`config.mk`:
```
export PLATFORM = ihp-sg13g2
export DESIGN_NAME = sccb_master_ctrl
export DESIGN_NICKNAME = d
export VERILOG_FILES = /design/src/rtl/sccb_master_ctrl.sv
export SDC_FILE = /design/constraint.sdc
export NUM_CORES = 1
export LEC_CHECK = 0
export CAP_MARGIN = 0
export CORE_ASPECT_RATIO = 0.75
export CORE_UTILIZATION = 60
export DETAILED_ROUTE_END_ITERATION = 6
export DONT_BUFFER_PORTS = 1
export PLACE_DENSITY = 0.86
export SLEW_MARGIN = 40
export SYNTH_ARGS = -nofsm -noshare
export SYNTH_HDL_FRONTEND = slang
export SYNTH_SLANG_ARGS = --single-unit
```
`constraint.sdc`:
```
create_clock -name clk -period 1.3 [get_ports clk]
set_input_delay 0.26 -clock clk [delete_from_list [all_inputs] [get_ports clk]]
set_output_delay 0.26 -clock clk [all_outputs]
set_load 0.1 [all_outputs]
```
`src/rtl/sccb_master_ctrl.sv`:
```
// SCCB master sequencer: one 3-phase write, or a 2-phase write followed by a
// 2-phase read, per accepted request, timed from the divider's sccb_clk/mid_pulse.
module sccb_master_ctrl #(
  parameter int unsigned GAP_PERIODS = 1
) (
  input  logic       clk,
  input  logic       resetn,
  input  logic       sccb_clk,
  input  logic       mid_pulse,
  input  logic       start,
  input  logic       rd,
  input  logic [6:0] id,
  input  logic [7:0] addr,
  input  logic [7:0] wdata,
  output logic       sio_c,
  output logic       sio_d_out,
  output logic       sio_d_oe,
  input  logic       sio_d_in,
  output logic       busy,
  output logic       done,
  output logic [7:0] rdata,
  output logic       ack_err
);

  typedef enum logic [2:0] {
    S_IDLE, S_START_A, S_START_B, S_BITS, S_STOP_A, S_STOP_B, S_GAP
  } state_e;

  state_e      state_q, state_d;
  logic        sccb_clk_q;
  logic        sin_q1, sin_q2;
  logic        follow_q, follow_d;
  logic        sio_d_q, sio_d_d;
  logic        oe_q, oe_d;
  logic        busy_q, busy_d;
  logic        done_q, done_d;
  logic        ack_err_q, ack_err_d;
  logic [7:0]  rdata_q, rdata_d;
  logic [7:0]  shift_q, shift_d;
  logic [6:0]  id_q, id_d;
  logic [7:0]  addr_q, addr_d;
  logic [7:0]  wdata_q, wdata_d;
  logic        rd_q, rd_d;
  logic        second_q, second_d;
  logic [1:0]  ph_q, ph_d;
  logic [3:0]  cnt_q, cnt_d;
  logic [15:0] gap_q, gap_d;

  logic        rise;
  logic [1:0]  ph_nxt, last_ph;
  logic [7:0]  byte_cur, byte_nxt;
  logic        rdph_cur, rdph_nxt;

  // Returns {oe, d} for bit position cnt (0 = MSB, 8 = ACK/NA slot).
  function automatic logic [1:0] bit_drive(input logic rd_ph, input logic [7:0] byte_v,
                                           input logic [3:0] cnt);
    logic [7:0] sh;
    sh = byte_v << cnt[2:0];
    if (cnt == 4'd8) return rd_ph ? 2'b11 : 2'b01;
    else             return rd_ph ? 2'b01 : {1'b1, sh[7]};
  endfunction

  assign rise     = sccb_clk & ~sccb_clk_q;
  assign ph_nxt   = ph_q + 2'd1;
  assign last_ph  = rd_q ? 2'd1 : 2'd2;
  assign byte_cur = (ph_q == 2'd0) ? {id_q, second_q} : (ph_q == 2'd1) ? addr_q : wdata_q;
  assign byte_nxt = (ph_nxt == 2'd1) ? addr_q : wdata_q;
  assign rdph_cur = rd_q & second_q & (ph_q == 2'd1);
  assign rdph_nxt = rd_q & second_q & (ph_nxt == 2'd1);

  always_comb begin
    state_d   = state_q;
    follow_d  = follow_q;
    sio_d_d   = sio_d_q;
    oe_d      = oe_q;
    busy_d    = busy_q;
    done_d    = 1'b0;
    ack_err_d = ack_err_q;
    rdata_d   = rdata_q;
    shift_d   = shift_q;
    id_d      = id_q;
    addr_d    = addr_q;
    wdata_d   = wdata_q;
    rd_d      = rd_q;
    second_d  = second_q;
    ph_d      = ph_q;
    cnt_d     = cnt_q;
    gap_d     = gap_q;
    unique case (state_q)
      S_IDLE: begin
        follow_d = 1'b0;
        sio_d_d  = 1'b1;
        oe_d     = 1'b1;
        if (start) begin
          id_d      = id;
          addr_d    = addr;
          wdata_d   = wdata;
          rd_d      = rd;
          busy_d    = 1'b1;
          ack_err_d = 1'b0;
          second_d  = 1'b0;
          ph_d      = 2'd0;
          cnt_d     = 4'd0;
          state_d   = S_START_A;
        end
      end
      S_START_A: if (mid_pulse) begin
        sio_d_d = 1'b0;
        oe_d    = 1'b1;
        state_d = S_START_B;
      end
      S_START_B: if (mid_pulse) begin
        follow_d        = 1'b1;
        cnt_d           = 4'd0;
        {oe_d, sio_d_d} = bit_drive(rdph_cur, byte_cur, 4'd0);
        state_d         = S_BITS;
      end
      S_BITS: begin
        if (rise) begin
          if (cnt_q == 4'd8) begin
            if (!rdph_cur) ack_err_d = ack_err_q | sin_q2;
          end else if (rdph_cur) begin
            shift_d = {shift_q[6:0], sin_q2};
          end
        end
        if (mid_pulse) begin
          if (cnt_q == 4'd8) begin
            if (ph_q == last_ph) begin
              oe_d    = 1'b1;
              sio_d_d = 1'b0;
              state_d = S_STOP_A;
            end else begin
              ph_d            = ph_nxt;
              cnt_d           = 4'd0;
              {oe_d, sio_d_d} = bit_drive(rdph_nxt, byte_nxt, 4'd0);
            end
          end else begin
            cnt_d           = cnt_q + 4'd1;
            {oe_d, sio_d_d} = bit_drive(rdph_cur, byte_cur, cnt_q + 4'd1);
          end
        end
      end
      S_STOP_A: if (rise) begin
        follow_d = 1'b0;
        state_d  = S_STOP_B;
      end
      S_STOP_B: if (mid_pulse) begin
        sio_d_d = 1'b1;
        if (rd_q && !second_q) begin
          second_d = 1'b1;
          gap_d    = '0;
          state_d  = S_GAP;
        end else begin
          done_d  = 1'b1;
          busy_d  = 1'b0;
          if (rd_q) rdata_d = shift_q;
          state_d = S_IDLE;
        end
      end
      S_GAP: if (mid_pulse) begin
        if (32'(gap_q) + 32'd1 >= GAP_PERIODS) begin
          ph_d    = 2'd0;
          cnt_d   = 4'd0;
          state_d = S_START_A;
        end else begin
          gap_d = gap_q + 16'd1;
        end
      end
      default: state_d = S_IDLE;
    endcase
  end

  always_ff @(posedge clk or negedge resetn) begin
    if (!resetn) begin
      state_q    <= S_IDLE;
      sccb_clk_q <= 1'b0;
      sin_q1     <= 1'b1;
      sin_q2     <= 1'b1;
      follow_q   <= 1'b0;
      sio_d_q    <= 1'b1;
      oe_q       <= 1'b1;
      busy_q     <= 1'b0;
      done_q     <= 1'b0;
      ack_err_q  <= 1'b0;
      rdata_q    <= '0;
      shift_q    <= '0;
      id_q       <= '0;
      addr_q     <= '0;
      wdata_q    <= '0;
      rd_q       <= 1'b0;
      second_q   <= 1'b0;
      ph_q       <= '0;
      cnt_q      <= '0;
      gap_q      <= '0;
    end else begin
      state_q    <= state_d;
      sccb_clk_q <= sccb_clk;
      sin_q1     <= sio_d_in;
      sin_q2     <= sin_q1;
      follow_q   <= follow_d;
      sio_d_q    <= sio_d_d;
      oe_q       <= oe_d;
      busy_q     <= busy_d;
      done_q     <= done_d;
      ack_err_q  <= ack_err_d;
      rdata_q    <= rdata_d;
      shift_q    <= shift_d;
      id_q       <= id_d;
      addr_q     <= addr_d;
      wdata_q    <= wdata_d;
      rd_q       <= rd_d;
      second_q   <= second_d;
      ph_q       <= ph_d;
      cnt_q      <= cnt_d;
      gap_q      <= gap_d;
    end
  end

  // SIO_C tracks the divider clock only between the start and stop conditions.
  assign sio_c     = follow_q ? sccb_clk : 1'b1;
  assign sio_d_out = sio_d_q;
  assign sio_d_oe  = oe_q;
  assign busy      = busy_q;
  assign done      = done_q;
  assign rdata     = rdata_q;
  assign ack_err   = ack_err_q;

endmodule

```
`ihp-sg13g2_excerpts/config.mk`:
```
# Excerpt of ihp-sg13g2/config.mk
# The design's config.mk overrides what is set with ?=.
export DONT_USE_CELLS += \
sg13g2_lgcp_1 \
sg13g2_sighold \
sg13g2_slgcp_1 \
sg13g2_dfrbp_2
export MIN_ROUTING_LAYER    ?= Metal2
export MAX_ROUTING_LAYER    ?= Metal5
```
`ihp-sg13g2_excerpts/tech.lef`:
```
# Excerpt of ihp-sg13g2/lef/sg13g2_tech.lef
LAYER Metal2
  TYPE ROUTING ;
  DIRECTION VERTICAL ;
  PITCH 0.48 ;
  WIDTH 0.20 ;
END Metal2
LAYER Metal3
  TYPE ROUTING ;
  DIRECTION HORIZONTAL ;
  PITCH 0.42 ;
  WIDTH 0.20 ;
END Metal3
LAYER Metal4
  TYPE ROUTING ;
  DIRECTION VERTICAL ;
  PITCH 0.48 ;
  WIDTH 0.20 ;
END Metal4
LAYER Metal5
  TYPE ROUTING ;
  DIRECTION HORIZONTAL ;
  PITCH 0.42 ;
  WIDTH 0.20 ;
END Metal5
# Excerpt of ihp-sg13g2/lef/sg13g2_stdcell.lef
SITE CoreSite
  CLASS CORE ;
  SIZE 0.48 BY 3.78 ;
END CoreSite
```
`ihp-sg13g2_excerpts/setRC.tcl`:
```
# Excerpt of ihp-sg13g2/setRC.tcl
# Resistance in kohm and capacitance in pF, per um of wire. Final timing uses extracted values instead.
set_layer_rc -layer Metal2 -resistance 2.53519E-03 -capacitance 1.69121E-04
set_layer_rc -layer Metal3 -resistance 1.54329E-03 -capacitance 1.82832E-04
set_layer_rc -layer Metal4 -resistance 6.31424E-04 -capacitance 1.66454E-04
set_layer_rc -layer Metal5 -resistance 6.84051E-04 -capacitance 8.57431E-05
set_wire_rc -signal -resistance 2.07259E-03 -capacitance 1.73072E-04
set_wire_rc -clock -resistance 2.48603E-03 -capacitance 1.44812E-04
```
`ihp-sg13g2_excerpts/cells.lib`:
```
/* Excerpt of the cell library that the flow read, with its values unchanged. Cells: for some kinds
   of gate, the type with the most total area after synthesis (run 1). It also covers part of the
   worst setup path after layout (run 1). Delay tables are given for some arcs of that path, cut to
   the rows and columns near its slews and loads. Where several tables fit an arc's edges, the
   slowest sets its delay; tables that set no delay on this path are left out. Everything else is
   left out. */
/* ihp-sg13g2/lib/sg13g2_stdcell_typ_1p20V_25C.lib */
library (sg13g2_stdcell_typ_1p20V_25C) {
  delay_model : table_lookup;
  capacitive_load_unit (1,pf);
  leakage_power_unit : "1pW";
  time_unit : "1ns";
  voltage_unit : "1V";
  nom_temperature : 25;
  nom_voltage : 1.2;
  operating_conditions (sg13g2_stdcell_typ_1p20V_25C) {
    process : 1;
    temperature : 25;
    voltage : 1.2;
  }
  lu_table_template (TIMING_DELAY_7x7ds1) {
    variable_1 : input_net_transition;
    variable_2 : total_output_net_capacitance;
  }
  cell (sg13g2_a22oi_1) {
    area : 10.8486;
    pin (Y) {
      direction : "output";
      function : "!((A1*A2)+(B1*B2))";
      max_capacitance : 0.3;
      timing () {
        related_pin : "B1";
        timing_sense : negative_unate;
        timing_type : combinational;
        when : "(A1 * !A2)";
        cell_rise (TIMING_DELAY_7x7ds1) {
          index_1 ("0.0186, 0.0966");
          index_2 ("0.001, 0.0234, 0.039");
          values ( \
            "0.0570122, 0.189285, 0.279486", \
            "0.0875936, 0.225227, 0.315707" \
          );
        }
      }
    }
    pin (A1) {
      direction : "input";
      capacitance : 0.00310361;
    }
    pin (A2) {
      direction : "input";
      capacitance : 0.00309569;
    }
    pin (B1) {
      direction : "input";
      capacitance : 0.00303787;
    }
    pin (B2) {
      direction : "input";
      capacitance : 0.00301539;
    }
  }
  cell (sg13g2_and3_1) {
    area : 12.7008;
    pin (X) {
      direction : "output";
      function : "(A*B*C)";
      max_capacitance : 0.3;
      timing () {
        related_pin : "C";
        timing_sense : positive_unate;
        timing_type : combinational;
        cell_rise (TIMING_DELAY_7x7ds1) {
          index_1 ("0.174, 0.3294");
          index_2 ("0.001, 0.0234, 0.039");
          values ( \
            "0.152779, 0.230248, 0.274508", \
            "0.18448, 0.264937, 0.309197" \
          );
        }
      }
    }
    pin (A) {
      direction : "input";
      capacitance : 0.00253572;
    }
    pin (B) {
      direction : "input";
      capacitance : 0.00251441;
    }
    pin (C) {
      direction : "input";
      capacitance : 0.00252248;
    }
  }
  cell (sg13g2_dfrbpq_1) {
    area : 48.9888;
    cell_leakage_power : 510.516;
    pin (Q) {
      direction : "output";
      function : "IQ";
      max_capacitance : 0.3;
      timing () {
        related_pin : "CLK";
        timing_sense : non_unate;
        timing_type : rising_edge;
        cell_rise (TIMING_DELAY_7x7ds1) {
          index_1 ("0.0186, 0.0966");
          index_2 ("0.0234, 0.039");
          values ( \
            "0.221556, 0.264872", \
            "0.259702, 0.303134" \
          );
        }
      }
    }
    pin (CLK) {
      direction : "input";
      capacitance : 0.00276968;
    }
    pin (D) {
      direction : "input";
      capacitance : 0.00141962;
    }
    pin (RESET_B) {
      direction : "input";
      capacitance : 0.00508666;
    }
    ff (IQ,IQN) {
      clear : "RESET_B'";
      clocked_on : "CLK";
      next_state : "D";
    }
  }
  cell (sg13g2_inv_1) {
    area : 5.4432;
    pin (Y) {
      direction : "output";
      function : "!(A)";
      max_capacitance : 0.3;
      timing () {
        related_pin : "A";
        timing_sense : negative_unate;
        timing_type : combinational;
        cell_fall (TIMING_DELAY_7x7ds1) {
          index_1 ("0.0966, 0.174");
          index_2 ("0.001, 0.0234");
          values ( \
            "0.0396842, 0.11785", \
            "0.0504068, 0.151895" \
          );
        }
      }
    }
    pin (A) {
      direction : "input";
      capacitance : 0.00286745;
    }
  }
  cell (sg13g2_mux2_1) {
    area : 18.144;
    cell_leakage_power : 246.339;
    pin (X) {
      direction : "output";
      function : "(!S*A0)+(S*A1)";
      max_capacitance : 0.3;
      timing () {
        related_pin : "S";
        timing_sense : negative_unate;
        timing_type : combinational;
        when : "(A0 * !A1)";
        cell_rise (TIMING_DELAY_7x7ds1) {
          index_1 ("0.0186, 0.0966");
          index_2 ("0.001, 0.0234");
          values ( \
            "0.115562, 0.184804", \
            "0.148863, 0.218209" \
          );
        }
      }
    }
    pin (A0) {
      direction : "input";
      capacitance : 0.00278055;
    }
    pin (A1) {
      direction : "input";
      capacitance : 0.00288461;
    }
    pin (S) {
      direction : "input";
      capacitance : 0.00505031;
    }
  }
  cell (sg13g2_nand2_2) {
    area : 10.8864;
    pin (Y) {
      direction : "output";
      function : "!(A*B)";
      max_capacitance : 0.6;
      timing () {
        related_pin : "B";
        timing_sense : negative_unate;
        timing_type : combinational;
        cell_fall (TIMING_DELAY_7x7ds1) {
          index_1 ("0.0186, 0.0966");
          index_2 ("0.001, 0.0468, 0.078");
          values ( \
            "0.0335398, 0.133185, 0.199677", \
            "0.0573555, 0.170153, 0.237361" \
          );
        }
      }
    }
    pin (A) {
      direction : "input";
      capacitance : 0.00559162;
    }
    pin (B) {
      direction : "input";
      capacitance : 0.00571313;
    }
  }
  cell (sg13g2_o21ai_1) {
    area : 9.072;
    cell_leakage_power : 126.64;
    pin (Y) {
      direction : "output";
      function : "!((A1+A2)*B1)";
      max_capacitance : 0.3;
    }
    pin (A1) {
      direction : "input";
      capacitance : 0.00337155;
    }
    pin (A2) {
      direction : "input";
      capacitance : 0.0033406;
    }
    pin (B1) {
      direction : "input";
      capacitance : 0.00320963;
    }
  }
}
```
# Word-level counts from Yosys, hierarchy flattened
# Cells that the tools add are included.
[word_totals]
reg_bits = 75
inputBits = 30
output_inout_bits = 14
wordCells = 158
[classes]
addsub = 4
magnitude_cmp = 1
n_eq_ne = 28
shift = 1
muxes = 71
bitwise = 8
reduce_logical = 25
[ops]
columns = ["operator", "n"]
rows = [
  ["2-to-1 mux 16 bit", 4],
  ["2-to-1 mux 3 bit", 11],
  ["inequality test 2 bit (second input constant)", 16],
  ["one-hot mux 16 bit (2 select lines)", 1],
  ["2-to-1 mux 4 bit", 7],
  ["2-to-1 mux 1 bit", 24],
  ["2-to-1 mux 2 bit", 12],
  ["2-to-1 mux 8 bit", 3],
  ["one-hot mux 3 bit (7 select lines)", 1],
  ["AND reduction 4 bit", 5],
  ["adder 16 x 1 -> 17 bit (second input constant)", 1],
  ["greater-or-equal comparator 17 x 1 -> 1 bit (second input constant)", 1],
  ["adder 16 x 1 -> 16 bit (second input constant)", 1],
  ["one-hot mux 4 bit (4 select lines)", 1],
  ["AND reduction 5 bit", 3],
  ["AND reduction 7 bit", 2],
  ["AND reduction 10 bit", 1],
  ["== test 3 bit (second input constant)", 3],
  ["== test 4 bit (second input constant)", 2],
  ["nonzero test 4 bit", 2],
  ["<< shifter 8 x 3 -> 8 bit", 1],
  ["== test 3 x 2 -> 1 bit (second input constant)", 2],
  ["one-hot mux 1 bit (2 select lines)", 3],
  ["one-hot mux 2 bit (3 select lines)", 1],
  ["21 further kinds", 30],
]

# Logic depth before layout (Yosys ltp)
# Gate-level depths: netlist (run 1).
[logic_depth]
depth_word = 9
depth_mapped = 7
ltp_nobuf = 6

# Worst setup path before layout (run 1)
# OpenSTA, ideal clock, no wires.
[synth_path]
path_type = "flip-flop to flip-flop"
start = "reg cnt_q[2]"
end = "reg state_q[1]"
setup_time_ns = 0.118
arrival_ns = 0.987
t_required_ns = 1.182
slack_ns = 0.195
path_stages_with_launch = 7
path_buffers = 0
period_less_slack_ns = 1.105
cell_sequence = "dfrbpq_1 -> or2_1 -> nor3_2 -> nand2_2 -> a22oi_1 -> and3_1 -> mux2_1"
[synth_between]
elab_chain_cells = 3
[synth_lines]
columns = ["element", "line", "rtl"]
rows = [
  ["from (decl)", "46", "logic [3:0] cnt_q, cnt_d;"],
  ["from (signal assigned)", "214", "cnt_q <= cnt_d;"],
  ["== test 4 bit", "127", "if (cnt_q == 4'd8) begin"],
  ["inequality test 2 bit (no line)", "n/a", ""],
  ["AND reduction 10 bit (no line)", "n/a", ""],
  ["to (signal assigned)", "196", "state_q <= state_d;"],
  ["to (decl)", "29", "state_e state_q, state_d;"],
]
# No other way between the ends.
# A chain may end at the register's enable or synchronous reset.

# Final worst setup path (run 1)
[layout_path]
start = "reg rd_q"
end = "reg state_q[1]"
[layout_between]
elab_chain_cells = 4
word_cells_on_any_way = 8
classes_between = "eq/ne: 2; mux: 4; reduce/logical: 2"
[layout_lines]
columns = ["element", "line", "rtl"]
rows = [
  ["from (decl)", "43", "logic rd_q, rd_d;"],
  ["from (signal assigned)", "211", "rd_q <= rd_d;"],
  ["2-to-1 mux 2 bit / logical AND 1 bit (equally long branches)", "65, 149", ""],
  ["== test 2 bit / 2-to-1 mux 3 bit (equally long branches)", "128, 149", ""],
  ["inequality test 2 bit (no line) / 2-to-1 mux 3 bit (equally long branches)", "n/a", ""],
  ["AND reduction 10 bit (no line) / one-hot mux 3 bit (7 select lines) (equally long branches)", "n/a", ""],
]
# Parallel ways exist; a longest one is shown, timed or not. The select of a mux whose other input is x is not followed.

# Use of the excerpt's cells after synthesis (run 1)
[synth_cell_usage]
columns = ["cell", "n", "total_area_um2"]
rows = [
  ["dfrbpq_1", 59, 2890.3],
  ["mux2_1", 49, 889.1],
  ["o21ai_1", 29, 263.1],
  ["inv_1", 12, 65.3],
  ["a22oi_1", 5, 54.2],
  ["and3_1", 1, 12.7],
  ["nand2_2", 1, 10.9],
  ["types not in the excerpt (21)", 112, 1059.6],
  ["all cells", 268, 5245.2],
]

# Cell delays on the worst setup path of the routed design (run 1)
# With extracted wires. A load is pins plus wire; the timer also models wire resistance, so a delay can differ from the table's value at that load.
[layout_launch]
path_type = "flip-flop to flip-flop"
launch_clk_at_ns = 0.3242
[layout_path_arcs]
columns = ["cell", "pins", "edge_in_out", "input_wire_delay_ns", "in_slew_ns", "fanout", "load_cap_pF", "arc_delay_ns", "t_out_ns"]
rows = [
  ["dfrbpq_1", "CLK->Q", "rise->rise", 0.0000, 0.0296, 7, 0.0352, 0.2594, 0.5836],
  ["inv_1", "A->Y", "rise->fall", 0.0001, 0.1480, 3, 0.0185, 0.1199, 0.7036],
  ["mux2_1", "S->X", "fall->rise", 0.0002, 0.0937, 3, 0.0169, 0.1968, 0.9005],
  ["nand2_2", "B->Y", "rise->fall", 0.0002, 0.0830, 1, 0.0045, 0.0617, 0.9624],
  ["a22oi_1", "B1->Y", "fall->rise", 0.0000, 0.0487, 5, 0.0230, 0.2005, 1.1630],
  ["and3_1", "C->X", "rise->rise", 0.0001, 0.2219, 1, 0.0037, 0.1720, 1.3350],
  ["mux2_1", "A0->X", "rise->rise", 0.0000, 0.0371, 1, 0.0017, 0.0882, 1.4233],
]
[layout_path_end]
arrival_ns = 1.4233
t_required_ns = 1.5087
slack_ns = 0.0854

==> results of run 1 <==
-- synth_stat cells, types with 5 or more instances --
| cell type | count | area, µm² |
|---|---|---|
| nand3_1 | 5 | 45.4 |
| a21o_1 | 5 | 63.5 |
| a21oi_1 | 11 | 99.8 |
| nor2_1 | 13 | 94.3 |
| nor3_1 | 7 | 63.5 |
| mux2_1 | 49 | 889 |
| inv_1 | 12 | 65.3 |
| dfrbpq_1 | 59 | 2890 |
| nand2b_1 | 12 | 109 |
| o21ai_1 | 29 | 263 |
| buf_2 | 9 | 81.6 |
| a22oi_1 | 5 | 54.2 |
| nor2b_1 | 5 | 45.4 |
| nand2_1 | 24 | 174 |
-- sequential cells by signal, summed over array words and instances (netlist names) --
signal and cells:
ph_q 2, follow_q 1, done 1, cnt_q 4
rd_q 1, wdata_q 8, sio_d_oe 1, busy 1
rdata 8, second_q 1, id_q 7, sin_q1 1
state_q 3, addr_q 8, sin_q2 1, sccb_clk_q 1
sio_d_out 1, ack_err 1, shift_q 8
-- worst max-delay path, stage by stage, from the launching register on --
cell and delay [ns]:
dfrbpq_1 0.26, inv_1 0.12, mux2_1 0.20, nand2_2 0.06
a22oi_1 0.20, and3_1 0.17, mux2_1 0.09
-- worst min-delay path by stage --
stage | startpoint | to | cells past startpoint
floorplan | sin_q1$_DFF_PN1_ | sin_q2$_DFF_PN1_ | 0
global placement | sin_q1$_DFF_PN1_ | sin_q2$_DFF_PN1_ | 0
detailed placement | sin_q1$_DFF_PN1_ | sin_q2$_DFF_PN1_ | 0
CTS | rd | rd_q$_DFFE_PN0P_ | 2
global route | rd | rd_q$_DFFE_PN0P_ | 2
finish | rd | rd_q$_DFFE_PN0P_ | 2
-- repair_timing --
action                                  CTS  global route
hold buffers                              2             0
resized for setup                         0             7
hold endpoints to repair                  2             0
endpoints found under the setup margin    0             5
-- per-stage QoR --
step	std cells	hold WS, ns	cell area [µm²]	setup WS [ns]
final	312	0.0312	5870	0.0854
after global routing	312	0.0155	5870	0.00699
after CTS	312	0.0191	5840	0.00522
after detailed placement	288	0.188	5390	0.0485
after global placement	288	0.184	5390	0.136
after floorplan	268	0.184	5250	0.195
-- final cells by class --
| cell class | instances | area, µm² | area share [%] |
|---|---|---|---|
| Multi-Input combinational cell | 183 | 2150 | 36.7 |
| Inverter | 12 | 67.1 | 1.14 |
| Timing Repair Buffer | 36 | 336 | 5.72 |
| Sequential cell | 59 | 2890 | 49.3 |
| Clock buffer | 17 | 392 | 6.68 |
| Clock inverter | 5 | 27.2 | 0.464 |
-- cells by family after synthesis --
logic type,count (synthesis)
xor+xnor,1
compound gates,52
buf+inv,26
simple gates,80
flops,59
mux,50
-- power by group through the flow --
| stage | logic (mW) | registers [mW] | clock network [mW] |
|---|---|---|---|
| floorplan | 1.13 | 3.43 | 0 |
| global placement | 1.37 | 3.49 | 0 |
| detailed placement | 1.41 | 3.49 | 0 |
| CTS | 1.43 | 3.48 | 1.47 |
| global route | 1.58 | 3.52 | 1.55 |
| finish | 1.45 | 3.48 | 1.45 |
-- routing by layer --
layer	wire, µm	share of wire, %	vias to the layer above	track usage [%]
Metal5	0	0	-	0
Metal4	438	5.0	0	0.297
Metal3	3880	44	67	12.0
Metal2	4430	51	951	17.8
Metal1	-	-	1067	-
==> results by group, run 1 <==
Die
  • I/O pins: 44
  • # Taps: 0
  • Die Y: 116 µm
  • Die X: 143 µm
  • Die ar.: 16600 µm²
  • Core footprint: 8530 µm²
  • Rows: 21
  • Initial Util: 61.5%

Global routing
  • Global-route wire length before repair: 13.5 mm
  • Gr usage total: 7.37%
  • GRT Residual Overflow: 0
  • Pin count of the biggest net entering global routing: 60
  • Initial antenna violation count: 0
  • Vias in the first global route: 2095

Clock tree
  • Skew-Pair Late Insertion Delay: 0.33 ns
  • Setup bufs post-CTS: 0
  • Sink Count: 59
  • CTS tree: built
  • Clock transition at path regs: 0.03 ns
  • Total CTS buffers: 17
  • CTS H-tree depth: 4
  • Clock Tree Buf Depth: 2
  • Root Driver: buf_4

Power and ir drop
  • Reg power frac: 54.5%
  • P per Cell Area: 1090 nW/µm²
  • Worst VDD drop: 12.7 mV
  • Switching share of power: 24.6%
  • Share of total power in the clock network: 22.8%
  • Tot Pwr: 6.38 mW
  • Int Pwr: 4.81 mW
  • Leak: 210 nW
  • Comb power frac: 22.7%
  • NetSw: 1.57 mW

Setup path
  • R2R depth: 6
  • R2R setup slack: 0.09 ns
  • Crit path kind: reg2reg
  • Critical Path RT: 1.51 ns
  • Crit start category: flip-flop
  • Setup crit end: state_q[1]$_DFFE_PN0P_
  • Critical Path Start: rd_q$_DFFE_PN0P_
  • Critical path arrival: 1.42 ns
  • RR Startpoint: rd_q$_DFFE_PN0P_
  • Crit end category: flip-flop
  • Worst reg2reg endpoint: state_q[1]$_DFFE_PN0P_
  • Max FO, Critical Path: 7

Drt
  • DRT iter0 DRCs: 207
  • Routed Antenna Nets: 0
  • WL final: 8.75 mm
  • Vias per std cell: 6.68
  • Via count: 2085
  • Routed WL per cell: 28.0 µm
  • DRT Pass-1 Iters: 4
  • DRC Markers: 0

Logic synthesis
  • Synthesized cell area: 5250 µm²
  • Distinct cell type count after synthesis: 28
  • Multiplexer share of the synthesized area: 17.7%
  • Syn Area/Cell: 19.6 µm²
  • Top_reg_cell synth: dfrbpq_1
  • Seq cells post-synth: 59
  • Register area share after synthesis: 55.1%
  • Post-Syn Instances: 268
  • Post-synthesis simple-gate area fraction: 13.3%
  • Syn nets: 298
  • Xor-xnor portion of the synthesized cell area: 0.277%
  • Synth warn: 1
  • Largest family of logic cells by synthesized area: multiplexers
  • Compound-Gate Fraction of Synth Area: 9.72%

Timing
  • Clock Skew: 0.00463 ns
  • Clock period minus worst slack: 1.21 ns
  • Fmax: 823 MHz
  • Pins over their fanout limit: 1
  • Unrepaired setup endpoints after global routing: false
  • Setup_tns: 0 ns
  • Final Hold Vio Count: 0
  • Tcrit/Tclk final: 93.4%
  • Final setup violation count: 0
  • Fin. max-slew vios: 0
  • Relative slew slack: 81.5%
  • Worst Tran Pin Value: 0.464 ns

Placement
  • I/O Buffers: 0
  • Gpl congestion: 0.484
  • Dpl hpwl: 6.21 mm

Cells and area
  • Share of cells above drive strength 1: 11.5%
  • Final #Nets: 339
  • Commonest non-fill, non-tap cell in the layout: dfrbpq_1
  • Finished Core Util: 68.7%
  • Most frequent cells in the layout: 57 x dfrbpq_1, 49 x mux2_1, 29 x o21ai_1
  • Area growth, synth to finish: 11.8%
  • Ant diodes: 0
  • FILL cells: 368

Run
  • Max Cap Viol: 0

Run status
  • Failing checks: max-fanout violations
  • Status: finished, violations left

Hold path
  • Worst min path class: in2reg
No activity file was read; power rests on OpenSTA's default activity.
==> run 2: changes to the inputs <==
- RECOVER_POWER: not set -> 100
==> results by group, run 2 (synthesis gave the netlist of run 1 again) <==
Drt
  • Via count: 2087 (+0.096%)
  • Metal4 wire len: 374 µm (-15%)
  • Metal2 WL: 4.50 mm (+1.5%)
  • DRT iter0 DRCs: 211 (+1.9%)
  • Routed Antenna Nets: 0 (unchanged)
  • DRC Markers: 0 (unchanged)
  • DRT Pass-1 Iters: 4 (unchanged)
  • Routed WL per cell: 28.1 µm (about the same)
  • Vias per std cell: 6.69 (about the same)
  • WL final: 8.76 mm (about the same)
  • Wire length on Metal3: 3.88 mm (about the same)

Timing
  • Clock Skew: 0.00439 ns (-0.000241 ns)
  • Relative slew slack: 81.5% (about the same)
  • Final setup violation count: 0 (unchanged)
  • Fmax: 817 MHz (-0.79%)
  • Clock period minus worst slack: 1.22 ns (+0.00971 ns)
  • Final Hold Vio Count: 0 (unchanged)
  • Setup_tns: 0 ns (unchanged)
  • Pins over their fanout limit: 1 (unchanged)
  • Worst Tran Pin Value: 0.464 ns (-0.0000322 ns)
  • Unrepaired setup endpoints after global routing: false
  • Tcrit/Tclk final: 94.2% (+0.75 points)
  • Fin. max-slew vios: 0 (unchanged)

Setup path
  • RR Startpoint: state_q[1]$_DFFE_PN0P_
  • R2R depth: 5 (-1)
  • R2R setup slack: 0.08 ns (about the same)
  • Critical path arrival: 1.43 ns (about the same)
  • Crit path kind: reg2reg
  • Crit end category: flip-flop
  • Worst reg2reg endpoint: id_q[5]$_DFFE_PN0P_
  • Max FO, Critical Path: 8 (+1)
  • Crit start category: flip-flop
  • Critical Path RT: 1.51 ns (about the same)

Hold path
  • Worst min path class: in2reg
  • Min-delay src: rd
  • Hold Path Stages: 2 (unchanged)
  • Hold EP: rd_q$_DFFE_PN0P_

Cells and area
  • Most frequent cells in the layout: 57 x dfrbpq_1, 49 x mux2_1, 29 x o21ai_1
  • Final non-filler cell total: 312 (unchanged)
  • Share of cells above drive strength 1: 9.62% (-1.9 points)
  • Ant diodes: 0 (unchanged)
  • Area growth, synth to finish: 11.6%
  • Final #Nets: 339 (unchanged)
  • Commonest non-fill, non-tap cell in the layout: dfrbpq_1

Global routing
  • Global-route wire length before repair: 13.5 mm (unchanged)
  • Pin count of the biggest net entering global routing: 60 (unchanged)
  • GRT Residual Overflow: 0 (unchanged)
  • Vias in the first global route: 2095 (unchanged)
  • Gr usage total: 7.37% (unchanged)
  • Initial antenna violation count: 0 (unchanged)

Power and ir drop
  • Leak: 209 nW (-0.23%)
  • P per Cell Area: 1090 nW/µm² (about the same)
  • Worst VDD drop: 12.7 mV (about the same)

Clock tree
  • Root Driver: buf_4
  • Sink Count: 59 (unchanged)
  • Clock transition at path regs: 0.03 ns (about the same)
  • CTS H-tree depth: 4 (unchanged)
  • Clock Tree Buf Depth: 2 (unchanged)
  • Setup bufs post-CTS: 0 (unchanged)
  • Skew-Pair Late Insertion Delay: 0.33 ns (about the same)
  • Total CTS buffers: 17 (unchanged)
  • CTS tree: built

Placement
  • Placed insts: 288 (unchanged)
  • Dpl hpwl: 6.21 mm (unchanged)
  • Gpl congestion: 0.484 (unchanged)
  • I/O Buffers: 0 (unchanged)

Die
  • Die X: 143 µm (unchanged)
  • Core footprint: 8530 µm² (unchanged)
  • I/O pins: 44 (unchanged)
  • Initial Util: 61.5% (unchanged)
  • Rows: 21 (unchanged)
  • # Taps: 0 (unchanged)
  • Die Y: 116 µm (unchanged)
  • Die ar.: 16600 µm² (unchanged)

Run
  • Max Cap Viol: 0 (unchanged)

Run status
  • Status: finished, violations left
  • Failing checks: max-fanout violations
run 2: cell count changes in the layout (fill, tap and decap cells not counted):
cell / delta
buf_2: -6
buf_1: +6
run 2: where the power goes:
group,internal [mW],switching (mW),total (mW)
clock,0.935,0.515,1.45
combinational,0.682,0.755,1.44
sequential,3.18,0.298,3.48
total,4.80,1.57,6.36
run 2: repair_timing:
| item | in CTS | in global routing |
|---|---|---|
| hold buffers | 2 | 0 |
| resized for setup | 0 | 7 |
| endpoints found under the hold margin | 2 | 0 |
| endpoints found under the setup margin | 0 | 5 |
run 2: cell type report:
| type | instances | area (µm²) |
|---|---|---|
| sequential | 59 | 2890 |
| fill | 373 | 2680 |
| multi-input combinational | 183 | 2150 |
| clock buffer | 17 | 392 |
| timing repair buffer | 36 | 325 |
| inverter | 12 | 67.1 |
| clock inverter | 5 | 27.2 |
run 2: worst max path at each step:
| stage | from | endpoint | slack, ns |
|---|---|---|---|
| 3_3_place_gp | ph_q[0]$_DFFE_PN0P_ | sio_d_out$_DFFE_PN1P_ | 0.14 |
| 4_1_cts | ph_q[0]$_DFFE_PN0P_ | sio_d_out$_DFFE_PN1P_ | 0.005 |
| 5_1_grt | state_q[1]$_DFFE_PN0P_ | cnt_q[1]$_DFFE_PN0P_ | 0.007 |
| 6_report | state_q[1]$_DFFE_PN0P_ | id_q[5]$_DFFE_PN0P_ | 0.08 |
| 3_5_place_dp | ph_q[0]$_DFFE_PN0P_ | sio_d_out$_DFFE_PN1P_ | 0.05 |
| 2_1_floorplan | cnt_q[2]$_DFFE_PN0P_ | state_q[1]$_DFFE_PN0P_ | 0.19 |
run 2: per-stage QoR:
step	area (µm²)	hold slack (ns)	utilization [%]	power (mW)	worst slack, ns
finish	5860	0.0312	68.6	6.36	0.0756
global route	5860	0.0155	68.6	6.64	0.00699
CTS	5840	0.0191	68.4	6.38	0.00522
detailed placement	5390	0.188	63.1	4.91	0.0485
global placement	5390	0.184	63.1	4.86	0.136
floorplan	5250	0.184	-	4.56	0.195
run 2: worst max-delay path, cell delays in order (launching register included):
cell      delay [ns]
dfrbpq_1        0.24
nor2_1          0.21
and2_1          0.17
buf_8           0.10
buf_1           0.19
mux2_1          0.20
run 2: metal layers:
metal   global-route usage, %  vias up  part of all wire [%]
Metal5                      0        -                  0.10
Metal4                  0.297        3                   4.3
Metal3                   12.0       63                    44
Metal2                   17.8      954                    51
Metal1                      -     1067                     -
